--- src/rtl/jtag_idcode_reader.sv ---
// jtag_idcode_reader
// Host-side JTAG sequencer that drives a TAP through Test-Logic-Reset to
// Shift-DR, shifts the selected DR out LSB first while sampling tdo, parks
// the TAP back in Run-Test/Idle and presents the captured word with a
// one-cycle done pulse.
//
// Optional feature macro: JTAG_IDCODE_READER_CHECK_EN
//   defined   -> idcode_match is registered against EXPECTED_IDCODE when
//                the sequence enters DONE.
//   undefined -> no comparator; idcode_match is tied to 0.
//
// Sampling note: the TAP only reaches Shift-DR one cycle after our CAP_DR
// state (it passes through Capture-DR during our first SHIFT cycle), so the
// first SHIFT cycle is skipped and the final sample is taken at the end of
// EXIT1, which still yields exactly DR_WIDTH samples.
module jtag_idcode_reader #(
  parameter int          DR_WIDTH        = 32,
  parameter int          RESET_CYCLES    = 5,
  parameter logic [31:0] EXPECTED_IDCODE = 32'h000FAF01
) (
  input  logic                clk_tck,
  input  logic                reset,
  input  logic                start,
  input  logic                tdo,
  output logic                tms,
  output logic                tdi,
  output logic                trst_n,
  output logic                tap_enable,
  output logic                busy,
  output logic                done,
  output logic [DR_WIDTH-1:0] idcode,
  output logic                idcode_match
);

  localparam int CNT_MAX = (DR_WIDTH > RESET_CYCLES) ? DR_WIDTH : RESET_CYCLES;
  localparam int CNT_W   = $clog2(CNT_MAX) + 1;

  localparam logic [CNT_W-1:0] TLR_LAST   = CNT_W'(RESET_CYCLES - 1);
  localparam logic [CNT_W-1:0] SHIFT_LAST = CNT_W'(DR_WIDTH - 1);

  typedef enum logic [3:0] {
    IDLE,
    TLR,
    RTI,
    SEL_DR,
    CAP_DR,
    SHIFT,
    EXIT1,
    UPDATE,
    DONE
  } state_t;

  state_t           state;
  state_t           state_nxt;
  logic [CNT_W-1:0] cnt;
  logic [CNT_W-1:0] cnt_nxt;
  logic             tms_nxt;
  logic             accept;
  logic             sample;

  // IDCODE reads never load data into the DR
  assign tdi = 1'b0;

  // Next-state, per-state counter and the TMS level for the upcoming state
  always_comb begin
    state_nxt = state;
    accept    = 1'b0;
    cnt_nxt   = '0;
    tms_nxt   = 1'b1;

    case (state)
      IDLE: begin
        if (start) begin
          state_nxt = TLR;
          accept    = 1'b1;
        end
      end
      TLR:     if (cnt == TLR_LAST) state_nxt = RTI;
      RTI:     state_nxt = SEL_DR;
      SEL_DR:  state_nxt = CAP_DR;
      CAP_DR:  state_nxt = SHIFT;
      SHIFT:   if (cnt == SHIFT_LAST) state_nxt = EXIT1;
      EXIT1:   state_nxt = UPDATE;
      UPDATE:  state_nxt = DONE;
      DONE:    state_nxt = IDLE;
      default: state_nxt = IDLE;
    endcase

    if ((state_nxt == state) && (state != IDLE) && (state != DONE)) begin
      cnt_nxt = cnt + CNT_W'(1);
    end

    case (state_nxt)
      TLR:     tms_nxt = 1'b1;
      RTI:     tms_nxt = 1'b0;
      SEL_DR:  tms_nxt = 1'b1;
      CAP_DR:  tms_nxt = 1'b0;
      SHIFT:   tms_nxt = (cnt_nxt == SHIFT_LAST);
      EXIT1:   tms_nxt = 1'b1;
      UPDATE:  tms_nxt = 1'b0;
      default: tms_nxt = 1'b1;
    endcase
  end

  // tdo carries a valid DR bit from SHIFT cycle 2 through EXIT1
  assign sample = ((state == SHIFT) && (cnt != '0)) || (state == EXIT1);

  // State register and per-state cycle counter
  always_ff @(posedge clk_tck or posedge reset) begin
    if (reset) begin
      state <= IDLE;
      cnt   <= '0;
    end else begin
      state <= state_nxt;
      cnt   <= cnt_nxt;
    end
  end

  // Registered TAP-facing pins and handshake outputs
  always_ff @(posedge clk_tck or posedge reset) begin
    if (reset) begin
      tms        <= 1'b1;
      trst_n     <= 1'b0;
      tap_enable <= 1'b0;
      busy       <= 1'b0;
      done       <= 1'b0;
    end else begin
      tms  <= tms_nxt;
      busy <= (state_nxt != IDLE);
      done <= (state_nxt == DONE);
      if (accept) begin
        trst_n     <= 1'b1;
        tap_enable <= 1'b1;
      end
    end
  end

  // Capture shift register: new samples enter at the MSB and move right
  always_ff @(posedge clk_tck or posedge reset) begin
    if (reset) begin
      idcode <= '0;
    end else if (accept) begin
      idcode <= '0;
    end else if (sample) begin
      idcode <= {tdo, idcode[DR_WIDTH-1:1]};
    end
  end

`ifdef JTAG_IDCODE_READER_CHECK_EN
  localparam logic [63:0]         EXPECTED_WIDE = 64'(EXPECTED_IDCODE);
  localparam logic [DR_WIDTH-1:0] EXPECTED_DR   = EXPECTED_WIDE[DR_WIDTH-1:0];

  // Compare the completed word as the sequence enters DONE
  always_ff @(posedge clk_tck or posedge reset) begin
    if (reset) begin
      idcode_match <= 1'b0;
    end else if (accept) begin
      idcode_match <= 1'b0;
    end else if (state_nxt == DONE) begin
      idcode_match <= (idcode == EXPECTED_DR);
    end
  end
`else
  logic unused_expected;

  assign unused_expected = ^EXPECTED_IDCODE;
  assign idcode_match    = 1'b0;
`endif

endmodule

--- config.mk ---
export PLATFORM = asap7
export DESIGN_NAME = jtag_idcode_reader
export DESIGN_NICKNAME = d
export VERILOG_FILES = /design/src/rtl/jtag_idcode_reader.sv
export SDC_FILE = /design/constraint.sdc
export NUM_CORES = 1
export LEC_CHECK = 0
export ABC_AREA = 1
export BUFFER_PORTS_ARGS = -buffer_cell BUFx2_ASAP7_75t_R
export CORE_MARGIN = 1.5
export CORE_UTILIZATION = 49
export CORNER = BC
export DETAILED_ROUTE_END_ITERATION = 7
export GPL_ROUTABILITY_DRIVEN = 0
export HOLD_SLACK_MARGIN = 15.0
export MAX_ROUTING_LAYER = M5
export PLACE_DENSITY = 0.72
export REMOVE_ABC_BUFFERS = 1
export SLEW_MARGIN = 20
export SYNTH_ARGS = -nofsm -noshare
export SYNTH_HDL_FRONTEND = slang
export SYNTH_SLANG_ARGS = --single-unit
--- constraint.sdc ---
# times in ps, capacitances in fF
create_clock -name clk_tck -period 399 [get_ports clk_tck]
set_clock_uncertainty 20 [all_clocks]
set_input_delay 19.95 -clock clk_tck [delete_from_list [all_inputs] [get_ports clk_tck]]
set_output_delay 19.95 -clock clk_tck [all_outputs]
set_load 2 [all_outputs]
======== Yosys cells after proc, flatten, opt, wreduce, memory -nomap -nowiden ========
Cells that the tools add are included.
word-level totals
  register bits after elaboration ......... 46
  bits of input ports ..................... 4
  word-level logic and storage cells ...... 45
cells by class
  add/sub/neg operators ................... 1
  eq/ne operators ......................... 17
  muxes and demuxes ....................... 10
  reductions and logical operators ........ 10
operators by type and width
  cell                                                 count
  2-to-1 mux 32 bit                                    2
  one-hot mux 4 bit (8 select lines)                   1
  equality test 4 x 3 -> 1 bit, second input constant  7
  equality test 4 x 2 -> 1 bit, second input constant  3
  equality test 6 x 5 -> 1 bit, second input constant  2
  2-to-1 mux 4 bit                                     3
  nonzero test 4 bit                                   2
  adder 6 x 1 -> 6 bit, second input constant          1
  equality test 6 x 3 -> 1 bit, second input constant  1
  2-to-1 mux 6 bit                                     1
  nonzero test 6 bit                                   1
  equality test 4 x 1 -> 1 bit, second input constant  1
  equality test 4 bit                                  1
  equality test 4 bit, second input constant           1
  zero test 4 bit                                      1
  != test 4 bit, second input constant                 1
  logical AND 1 bit                                    3
  OR reduction 3 bit                                   1
  2-to-1 mux 1 bit                                     2
  one-hot mux 1 bit (2 select lines)                   1
  nonzero test 2 bit                                   1
  logical OR 1 bit                                     1

======== Logic depth before layout (Yosys ltp) ========
Gate-level depths: netlist of the first run.
  word-level depth ........................ 9
  depth in mapped cells ................... 9

======== Least setup slack after synthesis of the first run ========
Ideal clock, no wire load.
  path type ............................... register -> register
  start point ............................. reg cnt[0]
  end point ............................... reg tms
  arrival time ............................ 178.5 ps
  required time ........................... 363.8 ps
  path slack .............................. 185.3 ps
  stages on the path, launching flop included .. 9
  clock period less this slack ............ 213.7 ps
  cell sequence ........................... DFFASRHQNx1 -> NOR2x2 -> NAND2x2 -> NOR2x1 -> AOI21x1 -> NOR2x2 -> NOR2x1 -> NAND3x1 -> OAI21x1
on the way
  word-level cells in the longest chain between the ends .. 9
  elaborated cells on any way between the ends .. 17
  those cells by class .................... add/sub: 1; eq/ne: 8; mux: 5; reduce/logical: 3
RTL lines
  item                                                                          RTL line  RTL
  start: declaration                                                            55        logic [CNT_W-1:0] cnt;
  start signal: assignment                                                      115       cnt <= cnt_nxt;
  equality test 6 x 5 -> 1 bit or equality test 6 x 3 -> 1 bit (tied branches)  82, 78
  2-to-1 mux 4 bit (on tied branches)                                           82, 78
  one-hot mux 4 bit (8 select lines)                                            71        case (state)
  equality test 4 bit                                                           89        if ((state_nxt == state) && (state != IDLE) && (state != DONE)) begin
  logical AND 1 bit (2 in series)                                               89
  2-to-1 mux 6 bit                                                              89
  equality test 6 x 5 -> 1 bit                                                  98        SHIFT: tms_nxt = (cnt_nxt == SHIFT_LAST);
  one-hot mux 1 bit (2 select lines) (*)                                        93        case (state_nxt)
  via tms_nxt                                                                   57        logic tms_nxt;
  end signal: assignment                                                        128       tms <= tms_nxt;
  end: declaration                                                              25        output logic tms,
The timed path passes the listed nets; every way through them passes the cells marked *.
A chain may end at the register's enable or synchronous reset.

======== Worst setup path in the final report of the first run ========
  start point ............................. reg state[1]
  end point ............................... reg idcode[31]
on the way
  word-level cells in the longest chain between the ends .. 4
  elaborated cells on any way between the ends .. 8
  those cells by class .................... eq/ne: 2; mux: 2; reduce/logical: 4
RTL lines
  item                          RTL line  RTL
  start: declaration            53        state_t state;
  start signal: assignment      114       state <= state_nxt;
  equality test 4 x 3 -> 1 bit  106       assign sample = ((state == SHIFT) && (cnt != '0)) || (state == EXIT1);
  logical AND 1 bit             106
  logical OR 1 bit              106
  nonzero test 2 bit (no line)  n/a
  end signal: assignment        145       idcode <= {tdo, idcode[DR_WIDTH-1:1]};
  end: declaration              31        output logic [DR_WIDTH-1:0] idcode,
Parallel ways exist; a longest one is shown, timed or not.

==> impl_metrics.toml, run 1 <==
[floorplan]
dieArea_um2 = 126
boundaryPins = 43
rows = 30
start_util = 0.501
die_y_um = 11.2
die_w_um = 11.2
core_area_um2 = 66.5

[global_route]
overflow = 0
grt_max_degree = 46
track_usage = 0.0741
grt_pass1_wl_um = 938
grt_pass1_vias = 2056

[route]
vias_per_cell = 5.45
ant_nets = 0
dr_total_vias = 2116
drt_wl_total_um = 550
drt_pass1_iterations = 2
drt_iter0_drc = 46
wire_per_inst_um = 1.42
drcViolationCount = 0

[finish]
layout.nets = 331
fillers = 383
final_core_util = 0.604
drive_gt1_frac = 0.253
diodes = 0
stdcell_count = 388
syn2layout_area_growth_pct = 20.7

[timing]
finalCriticalPeriod_ps = 267
setup_tns_ps = 0
holdWs_ps = 17.9
hold_viol = 0
rsz0062_at_grt = "no"
slew_headroom = 0.495
worstMarginPinSlew_ps = 162
fmax_mhz = 3750
final_max_slew_viol_count = 0
setup_violations = 0
finalCritPeriodShare = 0.669

[critical_path]
timing.rr.start = "state[1]$_DFF_PP0_"
ff2ff_path_depth = 7
crit_slowest_cell = "DFFASRHQNx1"
cp.required_ps = 420
crit_path_max_incr_delay_ps = 66
cp.depth = 7
start_kind = "flip-flop"
path_class = "reg -> reg"
end_kind = "flip-flop"
cp_num_buf_inv = 1
startpoint = "state[1]$_DFF_PP0_"
cp_top_family = "simple AND/OR/NAND/NOR gates"
crit_fanout = 32
cp_cell_sequence = "NAND2x1, OR4x1, OA21x2, NAND2x2, NOR2x1, AO21x1, BUFx2"
arrival_ps = 288

[power_and_ir_drop]
p_clk_frac = 0.431
power_switching_w = 0.0000664
power_density_nw_per_um2 = 4730
power_switching_share = 0.350
seqPwrFrac = 0.510
peakVddDrop_mv = 1.21
p_leak_nw = 19.1
power.internal_w = 0.000124
combPwrFrac = 0.059

[clocking]
insertion_delay_ps = 42
cts_sinks = 45
h-tree-depth = 2
cts_resized = 0
numCtsBuffers = 5
clkTransAtPathRegs_ps = 33
cts.path.max_buffers = 2
clockRootBuffer = "BUFx2"
cts_tree = "done"

[yosys]
async_flop_share = 1.00
synth.avg_cell_area_um2 = 0.142
ys_types = 26
ys_seq_elements = 45
synthFlopType = "DFFASRHQNx1"
synth_top_area_share = 0.512
yosysTopAreaCell = "DFFASRHQNx1"
synthTopCellsByArea = "DFFASRHQNx1, NOR2x1, AO21x1"
yosysWarnings = 1
syn_area_um2 = 33.3
seq_area_frac_synth = 0.512
synth_cells = 235

[run]
drv_cap = 0

[run_status]
status = "finished, final reports clean"

[placement]
dp_hpwl_um = 395
io_buffer_count = 40
place_inst = 368

[hold_path]
min-delay-path-class = "in -> async"
layout make-up:
cell class	instances	area (µm²)	share of cell area
Multi-Input combinational cell	125	12.6	0.313
Tie cell	47	2.06	0.0512
Tap cell	60	1.75	0.0435
Sequential cell	45	17.1	0.425
Timing Repair Buffer	53	3.88	0.0965
Inverter	50	2.26	0.0562
Clock inverter	2	0.175	0.00435
Clock buffer	6	0.437	0.0109
Yosys cell counts (2+ instances only):
library cell / n
OR3x1: 2
NOR2x1: 43
AND2x2: 6
DFFASRHQNx1: 45
OA21x2: 2
NAND2x1: 8
INVx2: 2
NAND3x1: 4
NOR3x1: 5
AOI21x1: 2
BUFx2: 7
INVx1: 47
BUFx6f: 5
NOR2x2: 4
NAND2x2: 4
OAI21x1: 7
AO21x1: 33
per-stage QoR:
step | setup WS, ps | power, W | instance area (µm²)
after global routing | 124 | 0.000196 | 40.2
after CTS | 137 | 0.000191 | 40.2
final | 132 | 0.000190 | 40.2
after floorplan | 169 | 0.000107 | 33.9
after detailed placement | 152 | 0.000109 | 38.7
after global placement | 153 | 0.000109 | 38.7
worst min-delay path, cell delays in order:
cell	delay (ps)
BUFx2	11
BUFx2	12
BUFx2	12
INVx1	5
BUFx2	12
BUFx3	38
power by group through the flow:
stage	combinational (W)	sequential (W)	clock, W
floorplan	0.00000701	0.000100	0
global placement	0.00000869	0.000100	0
detailed placement	0.00000866	0.000100	0
CTS	0.0000110	0.0000969	0.0000833
global route	0.0000121	0.0000970	0.0000871
finish	0.0000112	0.0000969	0.0000819
logic make-up (layout without fill, tap and decap cells):
kind of cell | count (synthesis) | count (layout) | share of synthesized area
xor gates and xnor gates | 2 | 2 | 0.00963
AOI/OAI and AO/OA | 44 | 44 | 0.124
buffers and inverters | 63 | 111 | 0.108
other | 2 | 47 | 0.00263
DFF | 45 | 45 | 0.512
and+or+nand+nor | 79 | 79 | 0.243
cells in the final DEF (no fill, tap or decap), drive strengths merged, types with 2 or more instances in the layout:
master / synthesis / final
NOR3: 5 / 5
NOR2: 47 / 47
NAND3: 4 / 4
OR3: 2 / 2
AOI21: 2 / 2
TIEHI: 1 / 45
INV: 50 / 52
BUF: 13 / 59
OA21: 2 / 2
OAI21: 7 / 7
AND2: 7 / 7
TIELO: 1 / 2
NAND2: 12 / 12
AO21: 33 / 33
DFFASRHQN: 45 / 45
path summary, 6_finish.rpt:
| kind | slack, ps | to |
|---|---|---|
| setup / recovery | 132 | idcode[31]$_DFFE_PP0P_ |
| hold / removal | 18 | idcode[1]$_DFFE_PP0P_ |
| setup reg to reg | 132 | idcode[31]$_DFFE_PP0P_ |
| hold reg to reg | 18 | tap_enable$_DFFE_PP0P_ |
| max in group asynchronous | 295 | tms$_DFF_PP1_ |
| min in group clk_tck | 18 | tap_enable$_DFFE_PP0P_ |
registers in the layout, indices dropped and copies added, names as in the netlist:
name / flops
idcode: 32
tms: 1
busy: 1
done: 1
state: 3
tap_enable: 1
cnt: 6
per-layer routing:
metal	GRT usage	wire [µm]	vias up
M1	-	-	834
M2	0.133	231	1162
M3	0.110	257	97
M4	0.0164	36	23
M5	0.0199	23	0
M6	-	0	0
M7	-	0	-
timing repair:
action | in CTS | in global routing
setup buffers | 0 | 0
endpoints found under the hold margin | 52 | 0
hold buffers | 12 | 0
(Power assumes the default switching activity.)
==> inputs of run 2 (changes only) <==
- PLACE_DENSITY: 0.72 -> 0.75
- clock period: 399 -> 230 ps (I/O delays scaled with it)
==> run 2 against run 1 <==
Hold slack improved by 0.32 ps. Global-route usage increased by 0.34 points. Critical path type unchanged. Setup slack got worse by 120 ps. Clock power increased by 110%. Critical endpoint is now idcode[11]$_DFFE_PP0P_. Design area increased by 5.5%. Routed wire length increased by 7.3%. Non-clock buffer count increased by 20. Die area unchanged.
==> impl_metrics.toml, run 2 (same netlist as run 1, synthesis figures left out) <==
[global_route]
overflow = 0
grt_pass1_vias = 2121
grt_pass1_wl_um = 974
track_usage = 0.0775
grt_max_degree = 31

[floorplan]
die_y_um = 11.2
start_util = 0.501
die_w_um = 11.2
rows = 30
boundaryPins = 43
dieArea_um2 = 126
core_area_um2 = 66.5

[finish]
layout.nets = 352
drive_gt1_frac = 0.295
fillers = 379
mostFrequentLayoutCells = "BUFx2, INVx1, DFFASRHQNx1, TIEHIx1, NOR2x1"
largest_reg_flops = 32
regMostFlops = "idcode"
final_common_cell = "BUFx2"
final_core_util = 0.638
diodes = 0
multi_input_area_um2 = 12.7
syn2layout_area_growth_pct = 27.3
register_area_um2 = 17.1
top_regs = "idcode: 32 flops, cnt: 6 flops, state: 3 flops"

[timing]
fin_ws_ps = 10.2
worstMarginPinSlew_ps = 86.2
fmax_mhz = 4550
final_max_slew_viol_count = 0
hold_viol = 0
finalCriticalPeriod_ps = 220
rsz0062_at_grt = "no"
slew_headroom = 0.731
finalCritPeriodShare = 0.955
setup_tns_ps = 0
holdWs_ps = 18.2
setup_violations = 0

[critical_path]
path_class = "reg -> reg"
start_kind = "flip-flop"
cp.required_ps = 239
end_kind = "flip-flop"
arrival_ps = 229
crit_fanout = 11
ff2ff_path_depth = 9

[clocking]
cts.path.max_buffers = 2
clockRootBuffer = "BUFx2"
h-tree-depth = 2
cts_resized = 0
insertion_delay_ps = 42
clkTransAtPathRegs_ps = 32
cts_sinks = 45
cts_tree = "done"
numCtsBuffers = 5

[placement]
io_buffer_count = 40
pre_cts_ws_ps = -0.810
dp_hpwl_um = 437

[run]
drv_cap = 0

[route]
drt-m2-wl_um = 235
topRoutingLayerUsed = "M5"
dr_wl_m4_um = 50
m3_length_um = 281
drcViolationCount = 0
vias_per_cell = 5.54
ant_nets = 0
drt_wl_total_um = 590
dr_total_vias = 2267
drt_iter0_drc = 53
drt_pass1_iterations = 2
wire_per_inst_um = 1.44

[hold_path]
hold_depth = 8
min-delay-path-class = "in -> reg"

[run_status]
status = "finished, final reports clean"

[power_and_ir_drop]
power_density_nw_per_um2 = 8450
peakVddDrop_mv = 2.58
fin_total_pwr_w = 0.000358
p_leak_nw = 21.9
[run 2: where the power goes]
| group | switching, W | internal [W] |
|---|---|---|
| combinational | 0.0000155 | 0.00000605 |
| clock | 0.000102 | 0.0000662 |
| sequential | 0 | 0.000168 |
[run 2: final timing paths]
kind | startpoint | to | slack [ps]
worst max-delay path | done$_DFF_PP0_ | idcode[11]$_DFFE_PP0P_ | 10
worst min-delay path | start | state[0]$_DFF_PP0_ | 18
worst max register to register | done$_DFF_PP0_ | idcode[11]$_DFFE_PP0P_ | 10
worst min register to register | tap_enable$_DFFE_PP0P_ | tap_enable$_DFFE_PP0P_ | 18
max in group asynchronous | reset | tms$_DFF_PP1_ | 124
min in group asynchronous | reset | state[0]$_DFF_PP0_ | 27
[run 2: what timing repair did]
action / CTS / global route
endpoints found under the setup margin: 32 / 15
setup buffers: 0 / 6
gates cloned: 1 / 0
pin swaps: 0 / 1
hold buffers: 16 / 0
endpoints found under the hold margin: 56 / 0
[run 2: metal layers]
metal / GRT usage / up-vias
M1: - / 878
M2: 0.137 / 1232
M3: 0.117 / 128
M4: 0.0170 / 29
M5: 0.0203 / 0
M6: - / 0
M7: - / -
[run 2: per-stage QoR]
stage / instance area (µm²) / std cells
after floorplan: 33.9 / 267
after global routing: 42.4 / 409
after CTS: 41.8 / 403
after global placement: 39.7 / 378
final: 42.4 / 409
after detailed placement: 39.7 / 378
[run 2: cell type report]
| cell class | instances | area share |
|---|---|---|
| clock buffers | 6 | 0.0141 |
| clock inverters | 2 | 0.00447 |
| inverters | 50 | 0.0533 |
| multi-input cells | 126 | 0.299 |
| flip-flops and latches | 45 | 0.402 |
| well taps | 60 | 0.0413 |
| tie cells | 47 | 0.0485 |
| repair buffers | 73 | 0.137 |
[run 2: critical path, cell delays in order (launching register included)]
cell and delay (ps):
DFFASRHQNx1 55, INVx4 12, NOR2x2 11, INVx2 15, NOR2x2 12, NAND2x2 17
NAND2x2 16, BUFx6f 21, NOR2x1 9, AO21x1 12
==> inputs of run 3 (changes only) <==
- ABC_AREA: 1 -> not set
- PLACE_DENSITY: 0.75 -> 0.74
- SETUP_SLACK_MARGIN: not set -> 30.0
==> run 3 against run 2 <==
Die area is 16% higher. Sequential share of layout area is 6.1 points lower. Design area is 18% higher. Largest cell class is now multi-input gates. Largest power group is now combinational cells. Highest routed layer unchanged.
==> impl_metrics.toml, run 3 <==
[critical_path]
crit_path_max_incr_delay_ps = 49
crit_fanout = 8
cp_cell_sequence = "AND5x2, AO211x2, BUFx6f, AO211x2, OA21x2"
arrival_ps = 218
cp_common_cell = "AO211x2"
end_kind = "flip-flop"
cp.required_ps = 239
path_class = "reg -> reg"
crit_slowest_cell = "DFFASRHQNx1"
start_kind = "flip-flop"

[yosys]
synth-xor-area-share = 0.00786
seq_area_frac_synth = 0.418
synth_top_area_share = 0.418
synth_comb_area_leader = "compound AO/OA/AOI/OAI gates"
ys_seq_elements = 45
synth.most_common_cell = "DFFASRHQNx1"
syn_area_um2 = 40.8
synth_cells = 259
synthSimpleGateAreaFrac = 0.157
synthFlopType = "DFFASRHQNx1"
synthTopCellsByArea = "DFFASRHQNx1, AO211x2, OA21x2"
synthAdderAreaFrac = 0
synth_compound_area_frac = 0.296
yosysWarnings = 1
synth_common_cells = "DFFASRHQNx1, INVx1, NOR2x1"
yosysTopAreaCell = "DFFASRHQNx1"
ys_types = 33
async_flop_share = 1.00
synth.avg_cell_area_um2 = 0.158

[timing]
fmax_mhz = 4780
finalCriticalPeriod_ps = 209
holdWs_ps = 17.4
rsz0062_at_grt = "yes"
fin_ws_ps = 20.6
hold_viol = 0
finalCritPeriodShare = 0.910
slew_headroom = 0.720
worstMarginPinSlew_ps = 89.7
setup_violations = 0
final_max_slew_viol_count = 0

[clocking]
clkTransAtPathRegs_ps = 33
insertion_delay_ps = 42
cts.path.max_buffers = 2
cts_tree = "done"
h-tree-depth = 2
clockRootBuffer = "BUFx2"
cts_sinks = 45
numCtsBuffers = 5

[route]
drt_iter0_drc = 68
dr_wl_m4_um = 53
drcViolationCount = 0
wire_per_inst_um = 1.76
drt_pass1_iterations = 3
m3_length_um = 387
ant_nets = 0
vias_per_cell = 6.01
dr_total_vias = 2633
drt-m2-wl_um = 309
drt_wl_total_um = 769

[floorplan]
dieArea_um2 = 147
rows = 33
die_y_um = 12.1
boundaryPins = 43
die_w_um = 12.1
core_area_um2 = 80.8
start_util = 0.505

[run_status]
status = "finished, final reports clean"

[finish]
final_common_cell = "BUFx2"
diodes = 0
top_regs = "idcode: 32 flops, cnt: 6 flops, state: 3 flops"
regMostFlops = "idcode"
largest_reg_flops = 32
layout.nets = 375
syn2layout_area_growth_pct = 22.4
stdcell_count = 438
drive_gt1_frac = 0.473
mostFrequentLayoutCells = "BUFx2, DFFASRHQNx1, TIEHIx1"

[global_route]
track_usage = 0.0814
grt_max_degree = 34
grt_pass1_vias = 2537
overflow = 0
grt_pass1_wl_um = 1230

[placement]
pre_cts_ws_ps = 19.0
io_buffer_count = 40
place_inst = 401
dp_hpwl_um = 487

[power_and_ir_drop]
p_leak_nw = 24.2
peakVddDrop_mv = 12.0
power_density_nw_per_um2 = 42400
fin_total_pwr_w = 0.00212

[hold_path]
min-delay-path-class = "in -> reg"

[run]
drv_cap = 0
## run 3: timing repair
item / 4_1_cts / 5_1_grt
hold buffers: 12 / 1
endpoints found under the hold margin: 49 / 1
endpoints found under the setup margin: 39 / 34
pin swaps: 3 / 3
gates resized for setup: 7 / 10
gates cloned: 0 / 4
setup buffers: 10 / 2
## run 3: layer usage
| metal | up-vias | share of wire | GRT usage |
|---|---|---|---|
| M4 | 28 | 0.069 | 0.0160 |
| M1 | 1026 | - | - |
| M3 | 120 | 0.50 | 0.125 |
| M2 | 1459 | 0.40 | 0.150 |
| M5 | 0 | 0.025 | 0.0129 |
| M7 | - | 0 | - |
| M6 | 0 | 0 | - |
## run 3: logic make-up after synthesis
logic type	after synthesis
xor gates and xnor gates	2
AOI/OAI and AO/OA	73
and+or+nand+nor	67
other	2
DFF	45
buffers and inverters	70
## run 3: cell type report
cell class	count	area, µm²
clock buffers	6	0.598
inverters	45	2.07
fillers	421	30.9
multi-input cells	142	18.9
flip-flops and latches	45	17.1
tie cells	47	2.06
well taps	66	1.92
repair buffers	85	7.12
clock inverters	2	0.190
## run 3: power by group
group / switching, W / internal [W]
logic: 0.000636 / 0.000687
registers: 0.000113 / 0.000507
clock network: 0.000106 / 0.0000665
## run 3: per-stage QoR
stage,TNS [ps],instance area (µm²),utilization
finish,0,50.0,0.618
global placement,0,46.3,0.573
detailed placement,0,46.3,0.573
global route,0,50.0,0.618
floorplan,-2633,40.0,-
CTS,0,49.1,0.607
## run 3: critical path: cells and delay by family (launching register included)
kind            cells  cell delay, ps
simple gates        1              34
compound gates      3              70
flops               1              49
buf+inv             1              20
## run 3: worst paths after layout
check                                       start                      to  slack (ps)  cells past startpoint
hold / removal                                tdo  idcode[31]$_DFFE_PP0P_          17                      7
setup / recovery                 cnt[0]$_DFF_PP0_   idcode[7]$_DFFE_PP0P_          21                      5
hold reg to reg            tap_enable$_DFFE_PP0P_  tap_enable$_DFFE_PP0P_          31                      2
max in group asynchronous                   reset  idcode[20]$_DFFE_PP0P_          98                      9
setup reg to reg                 cnt[0]$_DFF_PP0_   idcode[7]$_DFFE_PP0P_          21                      5
min in group asynchronous                   reset        cnt[2]$_DFF_PP0_          25                      8
